## src/rtl/multicycle_controller.sv

```systemverilog
// multicycle_controller: multicycle RISC-V style control FSM that sequences the
// datapath enables per instruction class and counts retired instructions.
module multicycle_controller (
  input  logic        clk,
  input  logic        rst_n,
  input  logic [6:0]  opcode,
  input  logic        zero,
  input  logic        mem_ready,
  output logic        pc_write,
  output logic        ir_write,
  output logic        reg_write,
  output logic        mem_read,
  output logic        mem_write,
  output logic        adr_src,
  output logic [1:0]  alu_src_a,
  output logic [1:0]  alu_src_b,
  output logic [1:0]  result_src,
  output logic [1:0]  alu_op,
  output logic [1:0]  imm_src,
  output logic [3:0]  state,
  output logic        illegal,
  output logic [31:0] retire_count
);
  typedef enum logic [3:0] {
    S_FETCH  = 4'd0,
    S_DECODE = 4'd1,
    S_MEM_ADR = 4'd2,
    S_MEM_RD = 4'd3,
    S_MEM_WB = 4'd4,
    S_MEM_WR = 4'd5,
    S_EXEC_R = 4'd6,
    S_EXEC_I = 4'd7,
    S_ALU_WB = 4'd8,
    S_BEQ    = 4'd9,
    S_JAL    = 4'd10,
    S_TRAP   = 4'd15
  } state_t;
  localparam logic [6:0] OP_R = 7'b0110011;
  localparam logic [6:0] OP_LOAD = 7'b0000011;
  localparam logic [6:0] OP_ALUI = 7'b0010011;
  localparam logic [6:0] OP_STORE = 7'b0100011;
  localparam logic [6:0] OP_BRANCH = 7'b1100011;
  localparam logic [6:0] OP_JAL = 7'b1101111;
  state_t      r_state;
  state_t      w_next;
  logic [31:0] r_retire_count;
  logic        w_retire;
  always_ff @(posedge clk or negedge rst_n) begin
    if (!rst_n) begin
      r_state <= S_FETCH;
      r_retire_count <= '0;
    end else begin
      r_state <= w_next;
      if (w_retire) r_retire_count <= r_retire_count + 32'd1;
    end
  end
  // A store retires only on the edge that completes its memory handshake.
  assign w_retire = (r_state == S_MEM_WB) | (r_state == S_ALU_WB) | (r_state == S_BEQ) |
                    ((r_state == S_MEM_WR) & mem_ready);
  assign state = r_state;
  assign retire_count = r_retire_count;
  always_comb begin
    w_next = r_state;
    pc_write = 1'b0;
    ir_write = 1'b0;
    reg_write = 1'b0;
    mem_read = 1'b0;
    mem_write = 1'b0;
    adr_src = 1'b0;
    alu_src_a = 2'b00;
    alu_src_b = 2'b00;
    result_src = 2'b00;
    alu_op = 2'b00;
    illegal = 1'b0;
    imm_src = (opcode == OP_STORE) ? 2'b01 : (opcode == OP_BRANCH) ? 2'b10 :
              (opcode == OP_JAL) ? 2'b11 : 2'b00;
    case (r_state)
      S_FETCH: begin
        mem_read = 1'b1;
        alu_src_b = 2'b10;
        result_src = 2'b10;
        ir_write = mem_ready;
        pc_write = mem_ready;
        w_next = mem_ready ? S_DECODE : S_FETCH;
      end
      S_DECODE: begin
        alu_src_a = 2'b01;
        alu_src_b = 2'b01;
        w_next = (opcode == OP_LOAD || opcode == OP_STORE) ? S_MEM_ADR :
                 (opcode == OP_R) ? S_EXEC_R : (opcode == OP_ALUI) ? S_EXEC_I :
                 (opcode == OP_BRANCH) ? S_BEQ : (opcode == OP_JAL) ? S_JAL : S_TRAP;
      end
      S_MEM_ADR: begin
        alu_src_a = 2'b10;
        alu_src_b = 2'b01;
        w_next = (opcode == OP_LOAD) ? S_MEM_RD : S_MEM_WR;
      end
      S_MEM_RD: begin
        mem_read = 1'b1;
        adr_src = 1'b1;
        w_next = mem_ready ? S_MEM_WB : S_MEM_RD;
      end
      S_MEM_WB: begin
        result_src = 2'b01;
        reg_write = 1'b1;
        w_next = S_FETCH;
      end
      S_MEM_WR: begin
        mem_write = 1'b1;
        adr_src = 1'b1;
        w_next = mem_ready ? S_FETCH : S_MEM_WR;
      end
      S_EXEC_R: begin
        alu_src_a = 2'b10;
        alu_op = 2'b10;
        w_next = S_ALU_WB;
      end
      S_EXEC_I: begin
        alu_src_a = 2'b10;
        alu_src_b = 2'b01;
        alu_op = 2'b10;
        w_next = S_ALU_WB;
      end
      S_ALU_WB: begin
        reg_write = 1'b1;
        w_next = S_FETCH;
      end
      S_BEQ: begin
        alu_src_a = 2'b10;
        alu_op = 2'b01;
        pc_write = zero;
        w_next = S_FETCH;
      end
      S_JAL: begin
        alu_src_a = 2'b01;
        alu_src_b = 2'b10;
        pc_write = 1'b1;
        w_next = S_ALU_WB;
      end
      S_TRAP: illegal = 1'b1;
      default: w_next = S_FETCH;
    endcase
  end
endmodule

```

## config.mk

```make
export PLATFORM = asap7
export DESIGN_NAME = multicycle_controller
export DESIGN_NICKNAME = d
export VERILOG_FILES = /design/src/rtl/multicycle_controller.sv
export SDC_FILE = /design/constraint.sdc
export NUM_CORES = 1
export LEC_CHECK = 0
export BUFFER_PORTS_ARGS = -buffer_cell BUFx4_ASAP7_75t_R
export CORE_AREA = 1 1 11.4 15.7
export CORNER = TC
export CTS_CLUSTER_SIZE = 40
export DETAILED_ROUTE_END_ITERATION = 16
export DIE_AREA = 0 0 12.4 16.7
export SLEW_MARGIN = 20
export SYNTH_ARGS = -nofsm -noshare
export SYNTH_HDL_FRONTEND = slang
export SYNTH_SLANG_ARGS = --single-unit
```

## constraint.sdc

```tcl
# times in ps, capacitances in fF
create_clock -name clk -period 760 [get_ports clk]
set_input_delay 76 -clock clk [delete_from_list [all_inputs] [get_ports clk]]
set_output_delay 76 -clock clk [all_outputs]
set_load 10 [all_outputs]
```

# Yosys cells after proc, flatten, opt, wreduce, memory -nomap -nowiden
# Cells that the tools add are included.
# op_classes
n_mux,24
bitwise,4
n_reduce_logical,11
addsub,1
eq_ne,17
# op_table
operator,count
"32-bit by 1-bit adder with 32-bit output, second input constant",1
4-bit one-hot mux with 7 select lines,1
"4-bit by 3-bit == test with 1-bit output, second input constant",4
"4-bit == test, second input constant",4
2-bit one-hot mux with 2 select lines,4
3-bit two-way mux,5
"7-bit by 6-bit == test with 1-bit output, second input constant",2
"7-bit == test, second input constant",2
4-bit two-way mux,3
2-bit OR reduction,6
"4-bit by 2-bit == test with 1-bit output, second input constant",2
"7-bit by 2-bit == test with 1-bit output, second input constant",1
"7-bit by 5-bit == test with 1-bit output, second input constant",1
1-bit two-way mux,7
2-bit two-way mux,3
3-bit OR reduction,2
"4-bit by 1-bit == test with 1-bit output, second input constant",1
4-bit zero test,1
4-bit OR reduction,1
1-bit bitwise OR,3
1-bit one-hot mux with 3 select lines,1
1-bit bitwise AND,1
1-bit logical OR,1
# totals
regBits,36
elab_cells,59

# Depth between registers and ports, before layout
# Gate-level depths: netlist (run 1).
# depth
ltp_word,7
depth_mapped,6
mapped_depth_nobuf,5

# Least setup slack after synthesis (run 1)
# Ideal clock, no wire load.
# synth_timing
path_type,flip-flop to output port
start,reg r_state[0] (netlist: state[0])
end,out alu_src_a[1]
stages_incl_launch_ff,4
path_slack_ps,395.6
required_time_ps,684.0
arrival_time_ps,288.4
cell_sequence,DFFASRHQNx1 -> INVx1 -> AND3x1 -> OR3x1
# synth_via
elab_chain_cells,3
word_cells_on_any_way,9
cone_classes,eq/ne: 6; mux: 1; reduce/logical: 2
# synth_rtl
element,line,rtl
"start, declared",44,state_t r_state;
"start signal, assigned",53,r_state <= w_next;
"4-bit == test, or another cell as far along",77,case (r_state)
4-bit OR reduction (no source line) / 2-bit OR reduction (equally long branches),-,
2-bit one-hot mux with 2 select lines (*),77,
"end, declared",15,"output logic [1:0] alu_src_a,"
# Every way passes the cells marked *; elsewhere a longest branch is shown, timed or not.

# Worst setup path after layout (run 1)
# layout_timing
start,reg r_state[1] (netlist: state[1])
end,out alu_src_a[0]
# Same word-level chain as after synthesis.

==> metrics.txt, run 1 <==
status completed; total negative slack 0 ps; Clock Sinks 36; final slew viol count 0; R2R depth 5; nature of the critical path endpoint primary output; Critical Path RT slightly below 700 ps; sequential share of the synthesized area 40.1%; maximum clock path buffer count 2; grt total ovfl 0; total iterations of the first detailed-routing run 4; TritonCTS clock tree done; commonest non-fill, non-tap cell in the layout BUFx4; syn avg cell area approximately 0.14 µm²; critical path type reg2out; pwr dens ~11000 nW/µm²; post-synth top area cell DFFASRHQNx1; # Post-CTS Setup Buffers 0; Final Hold Fails 0; Reg-to-Reg Start state[2]$_DFFE_PN0N_; core area approximately 150 µm²; synth warn 1; M4 WL about 83 µm; Port Buffers 63; DP Area between 40 and 50 µm²; final wirelength just under 800 µm; clock root buffer BUFx4; area grow syn2layout 33.8%; die height around 17 µm; crit path max fanout 15; DRT M2 WL 284 µm; vias in the first global route 2476; FF/Latch Area 13.6 µm²; CTS H-tree lvls 2; # DRC 0; final instance area ~46 µm²; mapped cell area between 30 and 40 µm²; post-DP HPWL approximately 600 µm; Max Clk Rate ~2500 MHz; Starting Density a little under a quarter; WL per Instance 1.68 µm; RSZ-0062 raised after global routing no; post-CTS resize count 0; Synth top area share between 40 and 50%; top cells by area, synth DFFASRHQNx1, XNOR2x2, XNOR2x1; Clock Latency Late Sink roughly 56 ps; Via density 5.59; vias 2553; Clk pin slew, worst setup/hold paths about 23 ps; Post-CTS Hold Buffers 0; Rel. slew slack between 60% and 70%; Ports 64; multi-input logic area between 15 and 20 µm²; largest net degree at the start of global routing 37; fillcell total 703; RePlAce Congestion 0.534; CP Launch Point state[1]$_DFFE_PN0N_; first-pass GRT wire length around 1200 µm; final worst path period share between 50% and 60%; die width 12.4 µm; GRT Overall Usage under 10%; M3 wire length ~390 µm; #FFs+latches synth 36; Async SR Flop Fraction 100%; skew final 2.99 ps; crit path time final about 400 ps; ys flop type DFFASRHQNx1; Post-Syn Instances 249; commonest non-fill, non-tap cells in the layout BUFx4, INVx1, DFFASRHQNx1, TIEHIx1; leakage power between 0.03 and 0.04 µW; maximum VDD drop ~0.0032 V; share of cells above drive strength 1 37.5%; Die Footprint 207 µm²; Routed Antenna Nets 0; Max Cap Violations 0; Yosys cell types 29; nets 359; HP Class in2async; Initial DRC Count 46; crit start category register; ANT cells 0; Worst Path Arrival 320 ps; CTS buffer count 5; final number of setup-violating endpoints 0; FP Rows 54; Worst Tran Pin Value approximately 110 ps; uppermost layer routed M5
-- critical path, cell delays in order (launching register included) --
cell and delay, ps:
DFFASRHQNx1 106, NOR2x1 46, AND2x2 31, AO21x1 22
AND2x2 19, BUFx4 36
-- metrics by stage --
step / total power [µW] / utilization (%) / cells / hold slack [ps] / worst slack, ps
6_report: 500 / 30.1 / 457 / 33.8 / 364
5_1_grt: 517 / 30.1 / 457 / 33.3 / 354
4_1_cts: 503 / 30.1 / 457 / 33.8 / 367
3_5_place_dp: 464 / 29.6 / 449 / 59.4 / 432
3_3_place_gp: 464 / 29.6 / 449 / 58.8 / 434
2_1_floorplan: 386 / - / 284 / 54.8 / 396
-- worst paths after layout --
kind	endpoint	slack, ps
min	retire_count[31]$_DFFE_PN0P_	34
max reg2reg	retire_count[7]$_DFFE_PN0P_	442
max in group asynchronous	state[3]$_DFFE_PN0N_	701
min in group clk	state[0]$_DFFE_PN0N_	52
min reg2reg	retire_count[29]$_DFFE_PN0P_	58
max	alu_src_a[0]	364
-- Yosys cell counts (6+ instances only) --
| master | instances |
|---|---|
| AO21x1 | 7 |
| INVx2 | 7 |
| OA21x2 | 6 |
| OR3x1 | 6 |
| AND5x1 | 6 |
| NOR2x1 | 17 |
| INVx1 | 41 |
| OR4x1 | 9 |
| AND4x1 | 9 |
| AND3x1 | 21 |
| XNOR2x1 | 14 |
| DFFASRHQNx1 | 36 |
| AND2x2 | 21 |
| XNOR2x2 | 16 |
| OA211x2 | 6 |
-- area by class of cell --
cell class / count / share of cell area, %
Inverter: 48 / 4.83
Timing Repair Buffer: 63 / 14.1
Clock buffer: 7 / 1.73
Multi-Input combinational cell: 158 / 38.8
Clock inverter: 1 / 0.160
Tap cell: 108 / 6.91
Tie cell: 36 / 3.46
Sequential cell: 36 / 30.0
-- logic make-up after synthesis --
| logic type | Yosys count | synth area share, % |
|---|---|---|
| simple gates | 97 | 27.1 |
| buf+inv | 54 | 7.83 |
| flops | 36 | 40.1 |
| xor+xnor | 31 | 15.2 |
| compound gates | 30 | 9.72 |
| other cells | 1 | 0.128 |
-- state kept, by name, indices dropped and copies added (netlist names) --
name          flops
retire_count     32
state             4
-- per-layer routing --
metal / global-route usage [%] / vias up
M1: - / 967
M2: 9.35 / 1435
M3: 9.58 / 133
M4: 2.56 / 18
M5: 0.778 / 0
M6: 0 / 0
M7: 0 / -
-- power by group --
| part | switching [µW] | internal, µW | total (µW) |
|---|---|---|---|
| Clock | 19.2 | 19.2 | 38.4 |
| Sequential | 35.4 | 90.3 | 126 |
| Combinational | 208 | 127 | 335 |
| Total | 263 | 237 | 500 |
No activity file was read; power rests on OpenSTA's default activity.
==> inputs of run 2 (changes only) <==
==> constraint.sdc (replaced) <==
# times in ps, capacitances in fF
create_clock -name clk -period 410 [get_ports clk]
set_input_delay 41 -clock clk [delete_from_list [all_inputs] [get_ports clk]]
set_output_delay 41 -clock clk [all_outputs]
set_load 10 [all_outputs]
==> run 2 against run 1 <==
  * Non-clock buffer count rose by 1
  * Clock skew grew 0.23 ps
  * Final area grew 0.32%
  * Largest cell class unchanged
  * Register-to-register slack worse by 350 ps
  * Highest routed layer unchanged
==> metrics.txt, run 2 (synthesis gave the netlist of run 1 again) <==
vias in the first global route 2428 (was 2476); Critical Path RT 369 ps (was 684 ps); total power 929 µW (was 500 µW); crit path buf inv count 1 (unchanged); total negative slack 0 ps (unchanged); crit path max fanout 15 (unchanged); share of cells above drive strength 1 37.7% (was 37.5%); Initial DRC Count 60 (was 46); area grow syn2layout 34.2% (was 33.8%); critical path type reg2out (unchanged); Rel. slew slack 62.5% (was 64.1%); pwr dens 20300 nW/µm² (was 11000 nW/µm²); commonest non-fill, non-tap cells in the layout BUFx4, INVx1, DFFASRHQNx1, TIEHIx1 (unchanged); # DRC 0 (unchanged); core area 151 µm² (unchanged); r2r setup slk 89 ps (was 442 ps); CTS H-tree lvls 2 (unchanged); grt total ovfl 0 (unchanged); final number of setup-violating endpoints 0 (unchanged); final wirelength 751 µm (was 770 µm); first-pass GRT wire length 1200 µm (was 1240 µm); Clk pin slew, worst setup/hold paths 23 ps (about the same); Die Footprint 207 µm² (unchanged); leakage power 0.0374 µW (was 0.0373 µW); Worst Tran Pin Value 120 ps (was 115 ps); Max Cap Violations 0 (unchanged); Via density 5.50 (was 5.59); crit path time final about 360 ps; Ports 64 (unchanged); Largest register FFs 32 (unchanged); commonest non-fill, non-tap cell in the layout BUFx4 (unchanged); RePlAce Congestion 0.523 (was 0.534); Stages on worst setup path 5 (unchanged); HP Class in2async (unchanged); Final Hold Fails 0 (unchanged); total iterations of the first detailed-routing run 4 (unchanged); R2R depth 5 (unchanged); Worst Path Arrival 322 ps (was 320 ps); Port Buffers 63 (unchanged); die height 16.7 µm (unchanged); fillcell total 739 (was 703); largest net degree at the start of global routing 37 (unchanged); TritonCTS clock tree done (unchanged); nets 360 (was 359); multi-input logic area 17.7 µm² (unchanged); CP delay by family, top flip-flops (unchanged); Crit-path slowest cell DFFASRHQNx1 (unchanged); final worst path period share around nine tenths; Clock Latency Late Sink 56 ps (about the same); final slew viol count 0 (unchanged); maximum VDD drop 0.00691 V (was 0.00323 V); FF/Latch Area 13.6 µm² (unchanged); FP Rows 54 (unchanged); vias 2518 (was 2553); ANT cells 0 (unchanged); Critical Path Max Stage Delay 109 ps (was 106 ps); GRT Overall Usage 4.48% (was 4.57%); DP Area 44.7 µm² (unchanged); Starting Density 22.5% (unchanged); crit start category register (unchanged); clock root buffer BUFx4 (unchanged); nature of the critical path endpoint primary output (unchanged); Routed Antenna Nets 0 (unchanged); maximum clock path buffer count 2 (unchanged); crit-path cells NOR2x1 -> AND2x2 -> AO21x1 -> AND2x2 -> BUFx4 (unchanged); # Post-CTS Setup Buffers 0 (unchanged); Clock Sinks 36 (unchanged); RSZ-0062 raised after global routing no (unchanged); CTS buffer count 5 (unchanged); WL per Instance 1.64 µm (was 1.68 µm); post-DP HPWL 595 µm (was 607 µm); final instance area 45.7 µm² (was 45.6 µm²); skew final 3.22 ps (was 2.99 ps); CP most frequent cell AND2x2 (unchanged); Max Clk Rate 2760 MHz; die width 12.4 µm (unchanged); WHS 12.5 ps (was 33.8 ps); status completed (unchanged)
[run 2: what timing repair did]
action	CTS	global route
hold buffers	1	0
endpoints found under the hold margin	7	0
gates resized for setup	0	0
[run 2: where the power goes]
part | switching [µW] | internal (µW)
Combinational | 384 | 236
Sequential | 66.0 | 167
Clock | 35.9 | 39.3
[run 2: through the flow]
stage | cells | setup WS, ps | util (%)
finish | 458 | 47.3 | 30.2
global route | 458 | 34.3 | 30.2
CTS | 458 | 48.2 | 30.2
detailed placement | 449 | 94.7 | 29.6
global placement | 449 | 101 | 29.6
floorplan | 284 | 80.6 | -
[run 2: metal layers]
metal | share of wire (%) | up-vias | routed length (µm) | GRT usage (%)
M1 | - | 969 | - | -
M2 | 36 | 1394 | 269 | 9.54
M3 | 50 | 134 | 377 | 8.93
M4 | 12 | 21 | 93 | 2.64
M5 | 1.3 | 0 | 10 | 0.817
M6 | 0 | 0 | 0 | 0
M7 | 0 | - | 0 | 0
[run 2: worst paths after layout]
path / startpoint / endpoint
worst max-delay path: state[1]$_DFFE_PN0N_ / alu_src_a[0]
worst min-delay path: rst_n / retire_count[15]$_DFFE_PN0P_
worst max register to register: state[2]$_DFFE_PN0N_ / retire_count[7]$_DFFE_PN0P_
worst min register to register: retire_count[31]$_DFFE_PN0P_ / retire_count[31]$_DFFE_PN0P_
max in group asynchronous: rst_n / retire_count[7]$_DFFE_PN0P_
min in group clk: opcode[4] / state[0]$_DFFE_PN0N_
[run 2: layout make-up]
cell class	instances	area share, %
Clock buffer	7	1.88
Inverter	48	4.82
Timing Repair Buffer	64	14.2
Tie cell	36	3.44
Tap cell	108	6.89
Clock inverter	1	0.159
Multi-Input combinational cell	158	38.7
Sequential cell	36	29.9
==> inputs of run 3 (changes only) <==
--- a/config.mk
+++ b/config.mk
@@ -5,12 +5,13 @@
 export SDC_FILE = /design/constraint.sdc
 export NUM_CORES = 1
 export LEC_CHECK = 0
-export BUFFER_PORTS_ARGS = -buffer_cell BUFx4_ASAP7_75t_R
-export CORE_AREA = 1 1 11.4 15.7
+export ABC_AREA = 1
+export CORE_AREA = 1 1 12.2 16.8
 export CORNER = TC
 export CTS_CLUSTER_SIZE = 40
 export DETAILED_ROUTE_END_ITERATION = 16
-export DIE_AREA = 0 0 12.4 16.7
+export DIE_AREA = 0 0 13.2 17.8
+export DONT_BUFFER_PORTS = 1
 export SLEW_MARGIN = 20
 export SYNTH_ARGS = -nofsm -noshare
 export SYNTH_HDL_FRONTEND = slang
==> run 3 against run 2 <==
  * Sequential power decreased by 31%
  * Count of clock-buffer cells in the layout increased by 1
  * Critical path depth unchanged
  * First-iteration DRC count decreased by 35%
  * Largest cell class unchanged
  * Largest power group unchanged
  * Register-to-register slack got worse by 20 ps
  * Worst setup slack got worse by 15 ps
==> metrics.txt, run 3 <==
Post-Syn Instances 309 (was 249); total negative slack 0 ps (unchanged); Starting Density 22.4% (was 22.5%); Max Clk Rate 2650 MHz (was 2760 MHz); Worst Path Arrival 337 ps (was 322 ps); Worst Hold Launch opcode[4]; Ports 64 (unchanged); die height 17.8 µm (was 16.7 µm); clock root buffer BUFx4 (unchanged); Port Buffers 0 (was 63); maximum clock path buffer count 2 (unchanged); commonest non-fill, non-tap cell in the layout NOR2x1 (was BUFx4); vias in the first global route 2570 (was 2428); ANT cells 0 (unchanged); Yosys cell types 29 (unchanged); most numerous cell in the Yosys netlist NOR2x1 (was INVx1); post-CTS resize count 0 (unchanged); Initial DRC Count 39 (was 60); top cells by area, synth DFFASRHQNx1, NOR2x1, NAND2x1 (was DFFASRHQNx1, XNOR2x2, XNOR2x1); Synth top area share 34.9% (was 40.1%); RePlAce Congestion 0.536 (was 0.523); Gate power share 63.2% (was 66.8%); grt total ovfl 0 (unchanged); # DRC 0 (unchanged); commonest non-fill, non-tap cells in the layout NOR2x1, NAND2x1, INVx1, DFFASRHQNx1, TIEHIx1 (was BUFx4, INVx1, DFFASRHQNx1, TIEHIx1); crit path max fanout 5 (was 15); switching power 369 µW (was 486 µW); WL per Instance 1.74 µm (was 1.64 µm); Largest register FFs 32 (unchanged); r2r endpoint retire_count[28]$_DFFE_PN0P_ (was retire_count[7]$_DFFE_PN0P_); first-pass GRT wire length 1310 µm (was 1200 µm); Rel. slew slack 48.0% (was 62.5%); CTS H-tree lvls 2 (unchanged); core area 174 µm² (was 151 µm²); die width 13.2 µm (was 12.4 µm); #FFs+latches synth 36 (unchanged); largest net degree at the start of global routing 37 (unchanged); final worst path period share 92.1% (was 88.5%); most frequent cells after synthesis NOR2x1, NAND2x1, INVx1, DFFASRHQNx1, XOR2x2 (was INVx1, DFFASRHQNx1, AND2x2, AND3x1, NOR2x1); Async SR Flop Fraction 100% (unchanged); crit path time final 378 ps (was 363 ps); Clock Latency Late Sink 56 ps (about the same); final slew viol count 0 (unchanged); share of cells above drive strength 1 18.3% (was 37.7%); R2R depth 8 (was 5); Clock Sinks 36 (unchanged); Min-Delay Endpoint state[0]$_DFFE_PN0N_; Critical Path RT 369 ps (about the same); vias 2502 (was 2518); post-synth top area cell DFFASRHQNx1 (unchanged); Final WS setup 32.4 ps (was 47.3 ps); crit start category register (unchanged); area grow syn2layout 16.7% (was 34.2%); final number of setup-violating endpoints 0 (unchanged); Via density 5.25 (was 5.50); leakage power 0.0286 µW (was 0.0374 µW); hold path depth 3; internal power consumption 250 µW (was 443 µW); total iterations of the first detailed-routing run 4 (unchanged); sequential share of the synthesized area 34.9% (was 40.1%); Net Sw Frac 59.6% (was 52.3%); Max Cap Violations 0 (unchanged); status completed (unchanged); Routed Antenna Nets 0 (unchanged); GRT Overall Usage 4.41% (was 4.48%); HP Class in2reg (was in2async); Reg-to-Reg Start state[3]$_DFFE_PN0N_ (was state[2]$_DFFE_PN0N_); Worst Tran Pin Value 166 ps (was 120 ps); sequential share of power 25.7% (was 25.1%); FP Rows 58 (was 54); syn avg cell area 0.126 µm² (was 0.137 µm²); TritonCTS clock tree done (unchanged); Die Footprint 235 µm² (was 207 µm²); ys flop type DFFASRHQNx1 (unchanged); dpl ws 71.4 ps (was 94.7 ps); post-DP HPWL 697 µm (was 595 µm); skew final 3.44 ps (was 3.22 ps); clock power share 11.1% (was 8.1%); Clk pin slew, worst setup/hold paths 21 ps (was 23 ps); critical path type reg2out (unchanged); RSZ-0062 raised after global routing no (unchanged); maximum VDD drop 0.00355 V (was 0.00691 V); final wirelength 830 µm (was 751 µm); nets 371 (was 360); Final Hold Fails 0 (unchanged); pwr dens 13600 nW/µm² (was 20300 nW/µm²); r2r setup slk 70 ps (was 89 ps); nature of the critical path endpoint primary output (unchanged); CTS buffer count 5 (unchanged); mapped cell area 39.1 µm² (was 34.1 µm²); synth warn 1 (unchanged)
[run 3: stage by stage]
step | util (%) | power (µW) | instances | hold WS (ps) | area (µm²)
finish | 26.2 | 620 | 477 | 4.97 | 45.6
global route | 26.2 | 642 | 477 | 2.25 | 45.6
CTS | 26.1 | 626 | 476 | 0.642 | 45.5
detailed placement | 25.6 | 555 | 467 | 20.6 | 44.6
global placement | 25.6 | 553 | 467 | 20.9 | 44.6
floorplan | - | 518 | 344 | 19.8 | 40.6
[run 3: logic make-up after synthesis]
family	share of synthesized area [%]
AOI/OAI and AO/OA	7.05
and+or+nand+nor	39.6
other	0.112
xor gates and xnor gates	11.1
buffers and inverters	7.24
DFF	34.9
[run 3: critical path, stage by stage (launching register included)]
cell,delay (ps)
DFFASRHQNx1,83
INVx2,19
BUFx3,34
AND3x1,35
BUFx3,35
AO221x1,73
[run 3: power groups by stage]
stage / combinational (µW) / sequential, µW / clock, µW
global placement: 391 / 162 / 0
finish: 392 / 160 / 68.5
detailed placement: 392 / 163 / 0
CTS: 395 / 160 / 70.6
global route: 406 / 162 / 73.7
floorplan: 360 / 158 / 0
[run 3: how the worst max path moves through the flow]
stage                     slack, ps  depth (start not counted)            startpoint                            to
after floorplan                  79                          5  state[2]$_DFFE_PN0N_                      pc_write
after global routing             22                          5  state[2]$_DFFE_PN0N_                  alu_src_b[0]
final                            32                          5  state[2]$_DFFE_PN0N_                  alu_src_b[0]
after detailed placement         71                          8  state[3]$_DFFE_PN0N_  retire_count[28]$_DFFE_PN0P_
after global placement           79                          8  state[3]$_DFFE_PN0N_  retire_count[28]$_DFFE_PN0P_
after CTS                        31                          5  state[2]$_DFFE_PN0N_                  alu_src_b[0]
[run 3: metal layers]
layer / track usage [%] / vias to the layer above / wire length (µm)
M7: 0 / - / 0
M6: 0 / 0 / 0
M5: 1.70 / 0 / 41
M4: 1.96 / 50 / 63
M3: 10.2 / 99 / 459
M2: 7.54 / 1351 / 266
M1: - / 1002 / -
[run 3: cell type report]
cell class | instances | area [µm²]
fill | 805 | 129
multi-input combinational | 213 | 22.6
sequential | 36 | 13.6
tap | 116 | 3.38
inverter | 56 | 2.52
tie | 36 | 1.57
timing repair buffer | 12 | 1.08
clock buffer | 8 | 0.831
[run 3: what timing repair did]
| action | in CTS | in global routing |
|---|---|---|
| setup buffers | 0 | 0 |
| hold endpoints to repair | 36 | 1 |
| hold buffers | 1 | 1 |
